`src/rtl/nand_tgt_busy_timer.sv`:
```
// Loadable 16-bit busy down-counter. done is high during the last busy
// cycle; idx counts elapsed busy cycles from 0 so the parent can step
// through page bytes while busy.
module nand_tgt_busy_timer (
    input  logic        clk,
    input  logic        rst,
    input  logic        load,
    input  logic [15:0] load_val,
    output logic        done,
    output logic [15:0] idx
);

    logic [15:0] count;

    // Count down from the loaded value while tracking elapsed cycles
    always_ff @(posedge clk) begin
        if (rst) begin
            count <= '0;
            idx   <= '0;
        end else if (load) begin
            count <= load_val;
            idx   <= '0;
        end else if (count != '0) begin
            count <= count - 16'd1;
            idx   <= idx + 16'd1;
        end
    end

    assign done = (count == 16'd1);

endmodule

```
`config.mk`:
```
export PLATFORM = ihp-sg13g2
export DESIGN_NAME = nand_tgt_busy_timer
export DESIGN_NICKNAME = d
export VERILOG_FILES = /design/src/rtl/nand_tgt_busy_timer.sv
export SDC_FILE = /design/constraint.sdc
export NUM_CORES = 1
export LEC_CHECK = 0
export BUFFER_PORTS_ARGS = -buffer_cell sg13g2_buf_2
export CAP_MARGIN = 20
export CORE_MARGIN = 24
export CORE_UTILIZATION = 45
export CTS_CLUSTER_SIZE = 7
export DETAILED_ROUTE_END_ITERATION = 10
export PLACE_DENSITY = 0.68
export SYNTH_ARGS = -nofsm -noshare
export SYNTH_HDL_FRONTEND = slang
export SYNTH_SLANG_ARGS = --single-unit
```
`constraint.sdc`:
```
create_clock -name clk -period 1.5 [get_ports clk]
set_input_delay 0.3 -clock clk [delete_from_list [all_inputs] [get_ports clk]]
set_output_delay 0.3 -clock clk [all_outputs]
set_load 0.02 [all_outputs]
```
`ihp-sg13g2_excerpts/config.mk`:
```
# Some lines of ihp-sg13g2/config.mk
# The design's config.mk overrides what is set with ?=.
export DONT_USE_CELLS += \
sg13g2_lgcp_1 \
sg13g2_sighold \
sg13g2_slgcp_1 \
sg13g2_dfrbp_2
export CORE_MARGIN ?= 17.5
export PLACE_DENSITY ?= 0.65
export MIN_ROUTING_LAYER    ?= Metal2
export MAX_ROUTING_LAYER    ?= Metal5
```
`ihp-sg13g2_excerpts/tech.lef`:
```
# Some lines of ihp-sg13g2/lef/sg13g2_tech.lef
LAYER Metal2
  TYPE ROUTING ;
  DIRECTION VERTICAL ;
  PITCH 0.48 ;
  WIDTH 0.20 ;
END Metal2
LAYER Metal3
  TYPE ROUTING ;
  DIRECTION HORIZONTAL ;
  PITCH 0.42 ;
  WIDTH 0.20 ;
END Metal3
LAYER Metal4
  TYPE ROUTING ;
  DIRECTION VERTICAL ;
  PITCH 0.48 ;
  WIDTH 0.20 ;
END Metal4
LAYER Metal5
  TYPE ROUTING ;
  DIRECTION HORIZONTAL ;
  PITCH 0.42 ;
  WIDTH 0.20 ;
END Metal5
# Some lines of ihp-sg13g2/lef/sg13g2_stdcell.lef
SITE CoreSite
  CLASS CORE ;
  SIZE 0.48 BY 3.78 ;
END CoreSite
```
`ihp-sg13g2_excerpts/setRC.tcl`:
```
# Some lines of ihp-sg13g2/setRC.tcl
# Resistance in kohm and capacitance in pF, per um of wire. Final timing uses extracted values instead.
set_layer_rc -layer Metal2 -resistance 2.53519E-03 -capacitance 1.69121E-04
set_layer_rc -layer Metal3 -resistance 1.54329E-03 -capacitance 1.82832E-04
set_layer_rc -layer Metal4 -resistance 6.31424E-04 -capacitance 1.66454E-04
set_layer_rc -layer Metal5 -resistance 6.84051E-04 -capacitance 8.57431E-05
set_wire_rc -signal -resistance 2.07259E-03 -capacitance 1.73072E-04
set_wire_rc -clock -resistance 2.48603E-03 -capacitance 1.44812E-04
```
`ihp-sg13g2_excerpts/cells.lib`:
```
/* Parts of the Liberty data used for synthesis and timing (excerpt, values as in the source).
   Cells: for some kinds of gate, the type with the most instances after synthesis of run 1. It also
   covers part of the worst setup path after layout of run 1. Some of that path's arcs have their
   delay table, in full. Everything else is left out. */
/* ihp-sg13g2/lib/sg13g2_stdcell_typ_1p20V_25C.lib */
library (sg13g2_stdcell_typ_1p20V_25C) {
  delay_model : table_lookup;
  capacitive_load_unit (1,pf);
  leakage_power_unit : "1pW";
  time_unit : "1ns";
  voltage_unit : "1V";
  input_threshold_pct_fall : 50;
  input_threshold_pct_rise : 50;
  nom_temperature : 25;
  nom_voltage : 1.2;
  output_threshold_pct_fall : 50;
  output_threshold_pct_rise : 50;
  slew_lower_threshold_pct_fall : 20;
  slew_lower_threshold_pct_rise : 20;
  slew_upper_threshold_pct_fall : 80;
  slew_upper_threshold_pct_rise : 80;
  operating_conditions (sg13g2_stdcell_typ_1p20V_25C) {
    process : 1;
    temperature : 25;
    voltage : 1.2;
  }
  lu_table_template (TIMING_DELAY_7x7ds1) {
    variable_1 : input_net_transition;
    variable_2 : total_output_net_capacitance;
  }
  cell (sg13g2_a21oi_1) {
    area : 9.072;
    cell_leakage_power : 114.477;
    pin (Y) {
      direction : "output";
      function : "!((A1*A2)+B1)";
    }
    pin (A1) {
      direction : "input";
      capacitance : 0.00301392;
    }
    pin (A2) {
      direction : "input";
      capacitance : 0.00304949;
    }
    pin (B1) {
      direction : "input";
      capacitance : 0.00287829;
    }
  }
  cell (sg13g2_and3_2) {
    area : 12.7008;
    pin (X) {
      direction : "output";
      function : "(A*B*C)";
      timing () {
        related_pin : "C";
        timing_sense : positive_unate;
        timing_type : combinational;
        cell_rise (TIMING_DELAY_7x7ds1) {
          index_1 ("0.0186, 0.0966, 0.174, 0.3294, 0.6408, 1.263, 2.5074");
          index_2 ("0.001, 0.0468, 0.078, 0.1296, 0.216, 0.36, 0.6");
          values ( \
            "0.125011, 0.213921, 0.259106, 0.331764, 0.452431, 0.652379, 0.985949", \
            "0.155033, 0.24422, 0.289768, 0.362592, 0.483089, 0.683346, 1.01735", \
            "0.177916, 0.268346, 0.313975, 0.386821, 0.507461, 0.707623, 1.04194", \
            "0.214039, 0.307874, 0.353932, 0.426961, 0.547623, 0.747927, 1.08125", \
            "0.269278, 0.368721, 0.416187, 0.488563, 0.609242, 0.809538, 1.14272", \
            "0.345158, 0.458917, 0.507058, 0.581662, 0.701029, 0.901316, 1.23455", \
            "0.446099, 0.582405, 0.6359, 0.712721, 0.834024, 1.0353, 1.36764" \
          );
        }
      }
    }
    pin (A) {
      direction : "input";
      capacitance : 0.00255446;
    }
    pin (B) {
      direction : "input";
      capacitance : 0.00252396;
    }
    pin (C) {
      direction : "input";
      capacitance : 0.00252784;
    }
  }
  cell (sg13g2_buf_2) {
    area : 9.072;
    pin (X) {
      direction : "output";
      function : "A";
      timing () {
        related_pin : "A";
        timing_sense : positive_unate;
        timing_type : combinational;
        cell_rise (TIMING_DELAY_7x7ds1) {
          index_1 ("0.0186, 0.0966, 0.174, 0.3294, 0.6408, 1.263, 2.5074");
          index_2 ("0.001, 0.0468, 0.078, 0.1296, 0.216, 0.36, 0.6");
          values ( \
            "0.0560683, 0.126202, 0.169967, 0.241918, 0.362315, 0.562233, 0.895548", \
            "0.0935084, 0.164723, 0.20844, 0.280341, 0.400506, 0.601202, 0.934418", \
            "0.117733, 0.190429, 0.234213, 0.306203, 0.42641, 0.626761, 0.960431", \
            "0.152792, 0.229717, 0.272788, 0.344359, 0.46425, 0.664215, 0.997503", \
            "0.200937, 0.287749, 0.330368, 0.401223, 0.520785, 0.719891, 1.05289", \
            "0.26609, 0.368462, 0.411913, 0.48229, 0.601108, 0.800279, 1.13212", \
            "0.354724, 0.48041, 0.528316, 0.600564, 0.719995, 0.917843, 1.24889" \
          );
        }
      }
    }
    pin (A) {
      direction : "input";
      capacitance : 0.00261926;
    }
  }
  cell (sg13g2_dfrbpq_1) {
    area : 48.9888;
    cell_leakage_power : 510.516;
    pin (Q) {
      direction : "output";
      function : "IQ";
    }
    pin (CLK) {
      direction : "input";
      capacitance : 0.00276968;
    }
    pin (D) {
      direction : "input";
      capacitance : 0.00141962;
    }
    pin (RESET_B) {
      direction : "input";
      capacitance : 0.00508666;
    }
    ff (IQ,IQN) {
      clear : "RESET_B'";
      clocked_on : "CLK";
      next_state : "D";
    }
  }
  cell (sg13g2_nand2_1) {
    area : 7.2576;
    cell_leakage_power : 81.2456;
    pin (Y) {
      direction : "output";
      function : "!(A*B)";
    }
    pin (A) {
      direction : "input";
      capacitance : 0.00288593;
    }
    pin (B) {
      direction : "input";
      capacitance : 0.00297812;
    }
  }
  cell (sg13g2_o21ai_1) {
    area : 9.072;
    cell_leakage_power : 126.64;
    pin (Y) {
      direction : "output";
      function : "!((A1+A2)*B1)";
    }
    pin (A1) {
      direction : "input";
      capacitance : 0.00337155;
    }
    pin (A2) {
      direction : "input";
      capacitance : 0.0033406;
    }
    pin (B1) {
      direction : "input";
      capacitance : 0.00320963;
    }
  }
}
```
# Use of the excerpt's cells after synthesis of run 1
[synth_cells_by_type] lib_cell="dfrbpq_1" count=32 total_area_um2=1567.6
[synth_cells_by_type] lib_cell="o21ai_1" count=26 total_area_um2=235.9
[synth_cells_by_type] lib_cell="a21oi_1" count=21 total_area_um2=190.5
[synth_cells_by_type] lib_cell="nand2_1" count=21 total_area_um2=152.4
[synth_cells_by_type] lib_cell="buf_2" count=1 total_area_um2=9.1
[synth_cells_by_type] lib_cell="types not in the excerpt (28)" count=97 total_area_um2=1065.0
[synth_cells_by_type] lib_cell="all cells" count=198 total_area_um2=3220.5

# Slew, load and delay along the final worst setup path of run 1
# Loads are pin plus wire capacitance. Wire resistance can move a delay away from a plain table lookup.
[layout_path_start] kind="register to output" launch_clk_at_ns=0.2191
[layout_arcs] lib_cell="dfrbpq_1" arc="CLK -> Q" edges="rise -> fall" input_wire_delay_ns=0.0000 input_slew_ns=0.0360 load_cap_pF=0.0242 arc_delay_ns=0.2189 t_out_ns=0.4380
[layout_arcs] lib_cell="nor3_2" arc="C -> Y" edges="fall -> rise" input_wire_delay_ns=0.0004 input_slew_ns=0.0800 load_cap_pF=0.0228 arc_delay_ns=0.1654 t_out_ns=0.6038
[layout_arcs] lib_cell="and3_2" arc="C -> X" edges="rise -> rise" input_wire_delay_ns=0.0004 input_slew_ns=0.1762 load_cap_pF=0.0334 arc_delay_ns=0.2420 t_out_ns=0.8462
[layout_arcs] lib_cell="and3_1" arc="A -> X" edges="rise -> rise" input_wire_delay_ns=0.0003 input_slew_ns=0.0932 load_cap_pF=0.0083 arc_delay_ns=0.1450 t_out_ns=0.9916
[layout_arcs] lib_cell="buf_2" arc="A -> X" edges="rise -> rise" input_wire_delay_ns=0.0001 input_slew_ns=0.0546 load_cap_pF=0.0227 arc_delay_ns=0.1066 t_out_ns=1.0983
[layout_capture] arrival_time_ns=1.0986 required_ns=1.2000 path_slack_ns=0.1014

==> results.rst, run 1 <==
.. list-table::
   :header-rows: 1

   * - Metric
     - Value
   * - Hold/Removal Path Class
     - in2reg
   * - Hold-fix buffers at CTS
     - 0
   * - Fin Hold WS
     - 0.237 ns
   * - Worst Tran Pin Value
     - 0.353 ns
   * - Drt via density
     - 5.28
   * - Root Driver
     - sg13g2_buf_4
   * - Cell variety after synth
     - 33
   * - Warnings from Yosys
     - 1
   * - Die W
     - 133 microns
   * - Via total after detailed routing
     - 1463
   * - Core Footprint
     - 0.00671 sq mm
   * - Startpoint kind of the worst setup timing path
     - register
   * - Endpoint of the most critical register-to-register path
     - idx[11]
   * - Final worst-path cycle share
     - 93.2%
   * - Origin of the worst setup path
     - count[8]
   * - XOR/XNOR Fraction of Synth Area
     - 5.86%
   * - End of the worst hold path
     - count[10]
   * - Global-route usage over all layers
     - 4.95%
   * - Cells on Worst Hold Path
     - 3
   * - Maximum clock frequency
     - 715 MHz
   * - Share of post-route cells with drive strength above 1
     - 21.7%
   * - Antenna violations before repair
     - 0
   * - CTS tree
     - done
   * - Worst Path Arrival
     - 1.10 ns
   * - CTS sink count
     - 32
   * - Post-Route Setup TNS
     - 0 ns
   * - Post-synthesis mux area share
     - 0%
   * - Capturing element type of the critical path
     - output pin
   * - Weighted congestion reported at the end of routability-driven placement
     - 0.501
   * - Metal4 routed wirelength
     - 92 microns
   * - Number of global-route vias before repair
     - 1548
   * - Launch point of the worst hold path
     - load_val[10]
   * - Worst reg2reg path startpoint
     - count[1]
   * - Total setup buffers inserted after CTS
     - 0
   * - Total I/O pin count
     - 36
   * - WL/cell
     - 21.4 microns
   * - Skew-Pair Late Insertion Delay
     - 0.22 ns
   * - Worst Path Class, Setup
     - reg2out
   * - Setup Viol. Count Final
     - 0
   * - Die span in y
     - 133 microns
   * - Pins over their fanout limit
     - 0
   * - Port buffer count
     - 35
   * - Post-route standard cell area excluding fillers
     - 0.00391 sq mm
   * - Count of cells along the worst register-to-register path
     - 7
   * - Routed Wire Length
     - 5930 microns
   * - Total power of the final layout
     - 1800 uW
   * - Initial cell density of the core
     - 48.0%
   * - R2r setup slk
     - 0.17 ns
   * - Dominant combinational cell family by area after synthesis
     - simple AND/OR/NAND/NOR gates
   * - Sequential fraction of the synthesis area
     - 48.7%
   * - Setup skew after layout
     - 0.00356 ns
   * - Post-route DRC violation count
     - 0
   * - DRT Metal2 WL
     - 3120 microns
   * - Post-DP Area
     - 0.00378 sq mm
   * - Area growth syn-to-layout
     - 21.4%
   * - Max-cap violations
     - 0
   * - Num tapcells
     - 0
   * - Cell area after synthesis
     - 0.00322 sq mm
   * - Antenna Cells
     - 0
   * - Maximum number of pins on one net before global-route repair
     - 9
   * - Antenna-violating nets left
     - 0
   * - Flop and latch count out of synthesis
     - 32
   * - Total congestion overflow after global routing
     - 0
   * - Top FF cell, synth
     - sg13g2_dfrbpq_1
   * - H-tree level count
     - 3
   * - Total length of routed Metal3 wires
     - 2720 microns
   * - Mapped Avg Cell Area
     - 16.3 sq um
   * - Power density relative to cell area
     - 461 mW/mm^2
   * - Worst rel slew slack
     - 85.9%
   * - Count of standard-cell rows
     - 21
   * - Drt first pass iters
     - 3
   * - Leak Pwr
     - 0.186 uW
   * - Number of nets in the final layout
     - 298
   * - Filler cells
     - 394
   * - Global-route wire length before repair
     - 9530 microns
   * - Outcome
     - completed
   * - Count of final max-slew check failures
     - 0
   * - Complex-gate fraction of the synthesized area
     - 16.2%
   * - Maximum ir drop on the vdd rail
     - 5.75 mV
   * - Area fraction in and, or, nand and nor cells after synthesis
     - 25.8%
   * - RSZ-0062 raised after global routing
     - false
   * - Number of hold violations in the final report
     - 0
   * - Clock-pin transition on the worst setup and hold timing paths
     - 0.04 ns
   * - Half-perimeter wire length of the detailed placement result
     - 4700 microns
   * - Cell count after synthesis
     - 198
   * - Critical-path maximum fanout
     - 7
   * - Required arrival time at the worst endpoint
     - 1.20 ns
   * - Initial DRC Count
     - 78
   * - Min Clock Period, post-route
     - 1.40 ns
   * - Maximum clock insertion buffer count
     - 2
   * - Number of buffers created by CTS
     - 9
   * - Total Die Area
     - 0.0176 sq mm
layout make-up:
type / instances / area, sq um / area share [%]
flip-flops and latches: 32 / 1570 / 40.1
tie cells: 32 / 232 / 5.94
inverters: 8 / 43.5 / 1.11
clock buffers: 9 / 131 / 3.34
multi-input cells: 151 / 1540 / 39.4
repair buffers: 45 / 394 / 10.1
state kept, by name (all words and copies together) (netlist names):
register / cells
idx: 16
count: 16
through the flow:
step	setup slack, ns	utilization, %	instances
finish	0.101	58.3	277
global route	0.00353	58.3	277
CTS	0.0247	58.3	277
detailed placement	0.192	56.3	268
global placement	0.206	56.3	268
floorplan	0.281	-	229
cells in the final DEF (no fill, tap or decap), types with 3 or more instances in the layout:
cell             synthesis  final
sg13g2_a21oi_2           3      3
sg13g2_xnor2_1          10     10
sg13g2_or3_2             3      3
sg13g2_nand3_1           8      8
sg13g2_nor3_1            5      5
sg13g2_buf_1             4      8
sg13g2_and4_1            4      4
sg13g2_nand4_1           5      5
sg13g2_nor2_1           14     14
sg13g2_o21ai_1          26     26
sg13g2_nand2b_1          3      3
sg13g2_xor2_1            3      3
sg13g2_a21oi_1          21     21
sg13g2_buf_4             0      9
sg13g2_dfrbpq_1         32     32
sg13g2_inv_1             8      8
sg13g2_nand2_1          21     21
sg13g2_buf_2             1     37
sg13g2_and2_1            5      5
sg13g2_tiehi             1     32
synth_stat cells (2+ instances only):
cell type,number,share of area [%]
sg13g2_inv_1,8,1.4
sg13g2_and3_1,3,1.2
sg13g2_and2_1,5,1.4
sg13g2_nor3_1,5,1.4
sg13g2_nand2b_1,3,0.85
sg13g2_nand3_1,8,2.3
sg13g2_or4_2,2,1.0
sg13g2_buf_1,4,0.90
sg13g2_nor4_2,2,1.4
sg13g2_a21oi_1,21,5.9
sg13g2_nand4_1,5,1.7
sg13g2_nand3b_1,2,0.79
sg13g2_nor2_1,14,3.2
sg13g2_xnor2_1,10,4.5
sg13g2_and4_1,4,1.8
sg13g2_xor2_1,3,1.4
sg13g2_a21o_1,2,0.79
sg13g2_or3_2,3,1.4
sg13g2_dfrbpq_1,32,49
sg13g2_nor3_2,2,1.0
sg13g2_o21ai_1,26,7.3
sg13g2_a21oi_2,3,1.4
sg13g2_nand2_1,21,4.7
cell families (layout without fill, tap and decap cells):
group / after synthesis / in the layout
xor+xnor: 13 / 13
compound gates: 54 / 54
buf+inv: 14 / 62
flops: 32 / 32
simple gates: 84 / 84
other cells: 1 / 32
power breakdown:
part	switching [uW]	total (uW)	internal, uW
registers	27.5	1230	1200
logic	97.9	166	67.8
clock network	191	410	219
what timing repair did:
| item | CTS | global route |
|---|---|---|
| endpoints found under the hold margin | 0 | 0 |
| gates resized for setup | 0 | 1 |
| endpoints found under the setup margin | 0 | 1 |
critical path: stages, from the launching register on:
cell	delay (ns)
sg13g2_dfrbpq_1	0.22
sg13g2_nor3_2	0.17
sg13g2_and3_2	0.24
sg13g2_and3_1	0.15
sg13g2_buf_2	0.11
metal layers:
layer	up-vias	GRT usage (%)	share of wire, %
Metal1	851	-	-
Metal2	601	12.1	53
Metal3	11	8.10	46
Metal4	0	0	1.6
Metal5	-	0	0
how the worst max path moves through the flow:
stage	depth (start not counted)	slack [ns]	to
finish	4	0.10	done
floorplan	6	0.28	idx[12]
global placement	7	0.21	idx[11]
CTS	4	0.02	done
global route	4	0.004	done
detailed placement	7	0.19	idx[11]
(Power assumes the default switching activity.)
==> inputs of run 2 (changes only) <==
--- a/config.mk
+++ b/config.mk
@@ -7,11 +7,11 @@
 export LEC_CHECK = 0
 export BUFFER_PORTS_ARGS = -buffer_cell sg13g2_buf_2
 export CAP_MARGIN = 20
+export CORE_ASPECT_RATIO = 1.5
 export CORE_MARGIN = 24
-export CORE_UTILIZATION = 45
+export CORE_UTILIZATION = 25
 export CTS_CLUSTER_SIZE = 7
 export DETAILED_ROUTE_END_ITERATION = 10
-export PLACE_DENSITY = 0.68
 export SYNTH_ARGS = -nofsm -noshare
 export SYNTH_HDL_FRONTEND = slang
 export SYNTH_SLANG_ARGS = --single-unit
==> results.rst, run 2 (synthesis results as in run 1) <==
.. list-table::
   :header-rows: 1

   * - Metric
     - Value
   * - Via total after detailed routing
     - 1577 (was 1463)
   * - Number of global-route vias before repair
     - 1595 (was 1548)
   * - Total congestion overflow after global routing
     - 0 (unchanged)
   * - Weighted congestion reported at the end of routability-driven placement
     - 0.480 (was 0.501)
   * - Total I/O pin count
     - 36 (unchanged)
   * - Maximum ir drop on the vdd rail
     - 4.88 mV (was 5.75 mV)
   * - Total setup buffers inserted after CTS
     - 0 (unchanged)
   * - Post-route DRC violation count
     - 0 (unchanged)
   * - Initial DRC Count
     - 85 (was 78)
   * - Half-perimeter wire length of the detailed placement result
     - 5170 microns (was 4700 microns)
   * - Maximum clock frequency
     - 726 MHz (was 715 MHz)
   * - H-tree level count
     - 3 (unchanged)
   * - Count of final max-slew check failures
     - 0 (unchanged)
   * - Capturing element type of the critical path
     - output pin (unchanged)
   * - Core Footprint
     - 0.0126 sq mm (was 0.00671 sq mm)
   * - Total Die Area
     - 0.0263 sq mm (was 0.0176 sq mm)
   * - Hold/Removal Path Class
     - in2reg (unchanged)
   * - Initial cell density of the core
     - 25.5% (was 48.0%)
   * - Die W
     - 141 microns (was 133 microns)
   * - Maximum number of pins on one net before global-route repair
     - 9 (unchanged)
   * - Number of hold violations in the final report
     - 0 (unchanged)
   * - Drt first pass iters
     - 4 (was 3)
   * - Leading cell types in the layout, fill and taps excluded
     - sg13g2_buf_2 (35), sg13g2_dfrbpq_1 (32), sg13g2_tiehi (32) (was sg13g2_buf_2 (37), sg13g2_dfrbpq_1 (32), sg13g2_tiehi (32))
   * - Max-cap violations
     - 0 (unchanged)
   * - Global-route usage over all layers
     - 3.66% (was 4.95%)
   * - Startpoint kind of the worst setup timing path
     - register (unchanged)
   * - Routed Wire Length
     - 6520 microns (was 5930 microns)
   * - Required arrival time at the worst endpoint
     - 1.20 ns (about the same)
   * - Outcome
     - completed (unchanged)
   * - Setup skew after layout
     - 0.00336 ns (was 0.00356 ns)
   * - Skew-Pair Late Insertion Delay
     - 0.22 ns (about the same)
   * - Number of nets in the final layout
     - 298 (unchanged)
   * - Global-route wire length before repair
     - 10100 microns (was 9530 microns)
   * - Die span in y
     - 187 microns (was 133 microns)
   * - Number of buffers created by CTS
     - 9 (unchanged)
   * - Num tapcells
     - 0 (unchanged)
   * - Largest registers ranked by flip-flop count
     - count (16), idx (16) (unchanged)
   * - Root Driver
     - sg13g2_buf_4 (unchanged)
   * - CTS sink count
     - 32 (unchanged)
   * - Drt via density
     - 5.69 (was 5.28)
   * - Antenna Cells
     - 0 (unchanged)
   * - Worst Path Class, Setup
     - reg2out (unchanged)
   * - Port buffer count
     - 35 (unchanged)
   * - RSZ-0062 raised after global routing
     - false (unchanged)
   * - Min Clock Period, post-route
     - 1.38 ns (was 1.40 ns)
   * - Final worst-path cycle share
     - 91.9% (was 93.2%)
   * - Most common cell after layout, fill and taps aside
     - sg13g2_buf_2 (unchanged)
   * - Power density relative to cell area
     - 462 mW/mm^2 (was 461 mW/mm^2)
   * - Core Util, Final
     - 31.0% (was 58.3%)
   * - Count of standard-cell rows
     - 36 (was 21)
   * - CTS tree
     - done (unchanged)
   * - Post-Route Setup TNS
     - 0 ns (unchanged)
   * - Share of post-route cells with drive strength above 1
     - 20.9% (was 21.7%)
   * - Leak Pwr
     - 0.552 uW (was 0.186 uW)
   * - Area growth syn-to-layout
     - 21.2% (was 21.4%)
   * - Setup Viol. Count Final
     - 0 (unchanged)
   * - Antenna violations before repair
     - 0 (unchanged)
   * - Worst Tran Pin Value
     - 0.331 ns (was 0.353 ns)
   * - Worst Path Arrival
     - 1.08 ns (was 1.10 ns)
   * - Worst rel slew slack
     - 86.8% (was 85.9%)
   * - Hold-fix buffers at CTS
     - 0 (unchanged)
   * - Maximum clock insertion buffer count
     - 2 (unchanged)
   * - WL/cell
     - 23.5 microns (was 21.4 microns)
   * - Clock-pin transition on the worst setup and hold timing paths
     - 0.04 ns (about the same)
   * - Critical-path maximum fanout
     - 7 (unchanged)
   * - Pins over their fanout limit
     - 0 (unchanged)
   * - Antenna-violating nets left
     - 0 (unchanged)
[run 2: worst paths after layout]
check / startpoint / depth (start not counted) / slack [ns] / endpoint
setup / recovery: count[8] / 4 / 0.12 / done
hold / removal: load_val[10] / 3 / 0.24 / count[10]
setup reg to reg: count[1] / 6 / 0.13 / idx[11]
hold reg to reg: idx[15] / 2 / 0.32 / idx[15]
[run 2: critical path, stage by stage, from the launching register on]
cell	delay, ns
sg13g2_dfrbpq_1	0.22
sg13g2_nor3_2	0.16
sg13g2_and3_2	0.23
sg13g2_and3_1	0.14
sg13g2_buf_2	0.10
[run 2: what timing repair did]
| item | in CTS | in global routing |
|---|---|---|
| setup endpoints to repair | 0 | 3 |
| gates resized for setup | 0 | 1 |
| hold endpoints to repair | 0 | 0 |
[run 2: routing by layer]
metal | GRT usage [%] | routed length, microns
Metal4 | 0 | 121
Metal2 | 9.23 | 3340
Metal5 | 0 | 0
Metal3 | 5.83 | 3050
[run 2: metrics by stage]
stage	setup slack [ns]	total power [uW]	hold WS, ns	std cells	instance area (sq um)
final	0.122	1800	0.237	277	3900
after CTS	0.0447	1820	0.223	277	3900
after global placement	0.173	1400	0.302	268	3770
after detailed placement	0.120	1400	0.312	268	3770
after floorplan	0.281	1350	0.283	229	3450
after global routing	0.00225	1880	0.214	277	3900
[run 2: power by group]
| group | switching [uW] | internal, uW | total, uW |
|---|---|---|---|
| combinational | 97.5 | 67.4 | 165 |
| clock | 193 | 219 | 412 |
| sequential | 27.3 | 1200 | 1230 |
| total | 318 | 1490 | 1800 |
[run 2: final cells by class]
cell class,instances,area [sq um]
inverters,8,43.5
repair buffers,45,390
fillers,871,8700
flip-flops and latches,32,1570
clock buffers,9,131
tie cells,32,232
multi-input cells,151,1540
==> inputs of run 3 (changes only) <==
--- a/config.mk
+++ b/config.mk
@@ -5,13 +5,13 @@
 export SDC_FILE = /design/constraint.sdc
 export NUM_CORES = 1
 export LEC_CHECK = 0
-export BUFFER_PORTS_ARGS = -buffer_cell sg13g2_buf_2
 export CAP_MARGIN = 20
 export CORE_ASPECT_RATIO = 1.5
 export CORE_MARGIN = 24
 export CORE_UTILIZATION = 25
 export CTS_CLUSTER_SIZE = 7
 export DETAILED_ROUTE_END_ITERATION = 10
+export DONT_BUFFER_PORTS = 1
 export SYNTH_ARGS = -nofsm -noshare
 export SYNTH_HDL_FRONTEND = slang
 export SYNTH_SLANG_ARGS = --single-unit
==> constraint.sdc (replaced) <==
create_clock -name clk -period 1.5 [get_ports clk]
set_input_delay 0 -clock clk [delete_from_list [all_inputs] [get_ports clk]]
set_output_delay 0 -clock clk [all_outputs]
set_load 0.02 [all_outputs]
==> results.rst, run 3 (synthesis results as in run 1) <==
.. list-table::
   :header-rows: 1

   * - Metric
     - Value
   * - Number of global-route vias before repair
     - 1631 (was 1595)
   * - Startpoint kind of the worst setup timing path
     - register (unchanged)
   * - Power density relative to cell area
     - 461 mW/mm^2 (was 462 mW/mm^2)
   * - Number of nets in the final layout
     - 289 (was 298)
   * - Number of hold violations in the final report
     - 0 (unchanged)
   * - Total Die Area
     - 0.0263 sq mm (unchanged)
   * - Total congestion overflow after global routing
     - 0 (unchanged)
   * - Global-route usage over all layers
     - 3.80% (was 3.66%)
   * - Critical-path maximum fanout
     - 8 (was 7)
   * - Global-route wire length before repair
     - 10600 microns (was 10100 microns)
   * - Cells on Worst Hold Path
     - 3 (unchanged)
   * - Setup skew after layout
     - 0.00480 ns (was 0.00336 ns)
   * - Origin of the worst setup path
     - count[4] (was count[8])
   * - Area growth syn-to-layout
     - 23.2% (was 21.2%)
   * - Leak Pwr
     - 0.556 uW (was 0.552 uW)
   * - Filler cells
     - 840 (was 871)
   * - Antenna Cells
     - 0 (unchanged)
   * - Drt via density
     - 5.63 (was 5.69)
   * - H-tree level count
     - 3 (unchanged)
   * - Maximum clock frequency
     - 746 MHz (was 726 MHz)
   * - Max-cap violations
     - 0 (unchanged)
   * - Drt first pass iters
     - 4 (unchanged)
   * - Post-DP Area
     - 0.00349 sq mm (was 0.00377 sq mm)
   * - Largest registers ranked by flip-flop count
     - count (16), idx (16) (unchanged)
   * - Count of cells along the worst register-to-register path
     - 6 (unchanged)
   * - Post-layout worst setup margin
     - 0.159 ns (was 0.122 ns)
   * - Endpoint of the most critical register-to-register path
     - idx[11] (unchanged)
   * - Maximum clock insertion buffer count
     - 2 (unchanged)
   * - R2r setup slk
     - 0.16 ns (was 0.13 ns)
   * - Number of buffers created by CTS
     - 9 (unchanged)
   * - Weighted congestion reported at the end of routability-driven placement
     - 0.488 (was 0.480)
   * - Final instance count without filler cells
     - 268 (was 277)
   * - Worst reg2reg path startpoint
     - count[4] (was count[1])
   * - Share of post-route cells with drive strength above 1
     - 8.21% (was 20.9%)
   * - Worst Path Class, Setup
     - reg2reg (was reg2out)
   * - Min Clock Period, post-route
     - 1.34 ns (was 1.38 ns)
   * - Root Driver
     - sg13g2_buf_4 (unchanged)
   * - Leading cell types in the layout, fill and taps excluded
     - sg13g2_dfrbpq_1 (32), sg13g2_tiehi (32), sg13g2_o21ai_1 (26) (was sg13g2_buf_2 (35), sg13g2_dfrbpq_1 (32), sg13g2_tiehi (32))
   * - Worst Path Arrival
     - 1.44 ns (was 1.08 ns)
   * - Count of final max-slew check failures
     - 0 (unchanged)
   * - Num tapcells
     - 0 (unchanged)
   * - WL/cell
     - 25.0 microns (was 23.5 microns)
   * - Post-Route Setup TNS
     - 0 ns (unchanged)
   * - Setup Viol. Count Final
     - 0 (unchanged)
   * - Port buffer count
     - 0 (was 35)
   * - Clock-pin transition on the worst setup and hold timing paths
     - 0.04 ns (about the same)
   * - Count of standard-cell rows
     - 36 (unchanged)
   * - Routed Wire Length
     - 6700 microns (was 6520 microns)
   * - Pins over their fanout limit
     - 0 (unchanged)
   * - Skew-Pair Late Insertion Delay
     - 0.22 ns (about the same)
   * - Antenna violations before repair
     - 0 (unchanged)
   * - End of the worst hold path
     - count[8] (was count[10])
   * - Initial cell density of the core
     - 25.5% (unchanged)
   * - Placed cells
     - 238 (was 268)
   * - Core Footprint
     - 0.0126 sq mm (unchanged)
   * - CTS sink count
     - 32 (unchanged)
   * - Worst Tran Pin Value
     - 0.332 ns (was 0.331 ns)
   * - Maximum number of pins on one net before global-route repair
     - 9 (unchanged)
   * - Required arrival time at the worst endpoint
     - 1.60 ns (was 1.20 ns)
   * - Half-perimeter wire length of the detailed placement result
     - 5210 microns (was 5170 microns)
   * - Post-route standard cell area excluding fillers
     - 0.00397 sq mm (was 0.00390 sq mm)
   * - CTS tree
     - done (unchanged)
   * - Outcome
     - completed (unchanged)
   * - Die span in y
     - 187 microns (unchanged)
   * - Via total after detailed routing
     - 1508 (was 1577)
   * - Total I/O pin count
     - 36 (unchanged)
   * - Initial DRC Count
     - 78 (was 85)
   * - Post-route DRC violation count
     - 0 (unchanged)
   * - Maximum ir drop on the vdd rail
     - 3.35 mV (was 4.88 mV)
   * - Launch point of the worst hold path
     - rst (was load_val[10])
   * - Die W
     - 141 microns (unchanged)
   * - Fin Hold WS
     - 0.00884 ns (was 0.237 ns)
   * - Pre-CTS WS
     - 0.181 ns (was 0.120 ns)
   * - Final worst-path cycle share
     - 89.4% (was 91.9%)
   * - Worst rel slew slack
     - 86.7% (was 86.8%)
   * - Hold/Removal Path Class
     - in2reg (unchanged)
   * - RSZ-0062 raised after global routing
     - false (unchanged)
   * - Antenna-violating nets left
     - 0 (unchanged)
   * - Capturing element type of the critical path
     - register (was output pin)
   * - Total setup buffers inserted after CTS
     - 0 (unchanged)
## run 3: cell count changes in the layout (fill, tap and decap cells not counted)
cell and change:
sg13g2_and3_1 +1, sg13g2_and3_2 -1, sg13g2_buf_1 +5, sg13g2_buf_2 -35, sg13g2_dlygate4sd3_1 +21
## run 3: worst max path at each step
| stage | end | slack [ns] | cells after the start |
|---|---|---|---|
| after floorplan | idx[12] | 0.28 | 6 |
| after global placement | idx[15] | 0.23 | 6 |
| after detailed placement | idx[11] | 0.18 | 6 |
| after CTS | idx[11] | 0.17 | 6 |
| after global routing | idx[15] | 0.02 | 6 |
| final | idx[11] | 0.16 | 6 |
## run 3: report_power, final
part	internal [uW]	switching (uW)	total, uW
clock network	219	201	420
registers	1200	26.4	1230
logic	82.9	101	184
## run 3: metal layers
metal	share of wire (%)	global-route usage (%)	wire [microns]
Metal2	55	9.31	3710
Metal3	44	6.25	2960
Metal4	0.34	0	23
Metal5	0	0	0
## run 3: cell type report
class	instances	area [sq um]	area share (%)
clock buffers	9	131	3.29
inverters	8	43.5	1.10
multi-input cells	151	1540	38.8
flip-flops and latches	32	1570	39.5
tie cells	32	232	5.86
repair buffers	36	452	11.4
## run 3: worst max-delay path, stage by stage, from the launching register on
cell,delay (ns)
sg13g2_dfrbpq_1,0.21
sg13g2_nor4_2,0.26
sg13g2_nand2_2,0.21
sg13g2_o21ai_1,0.15
sg13g2_buf_1,0.18
sg13g2_or4_2,0.15
sg13g2_a21oi_2,0.05
## run 3: metrics by stage
step	util, %	total power [uW]
2_1_floorplan	-	1350
3_3_place_gp	27.7	1380
3_5_place_dp	27.7	1380
4_1_cts	31.5	1840
5_1_grt	31.5	1910
6_report	31.5	1830
## run 3: what timing repair did
item	4_1_cts	5_1_grt
hold buffers	21	0
endpoints found under the hold margin	16	0
gates resized for setup	0	0
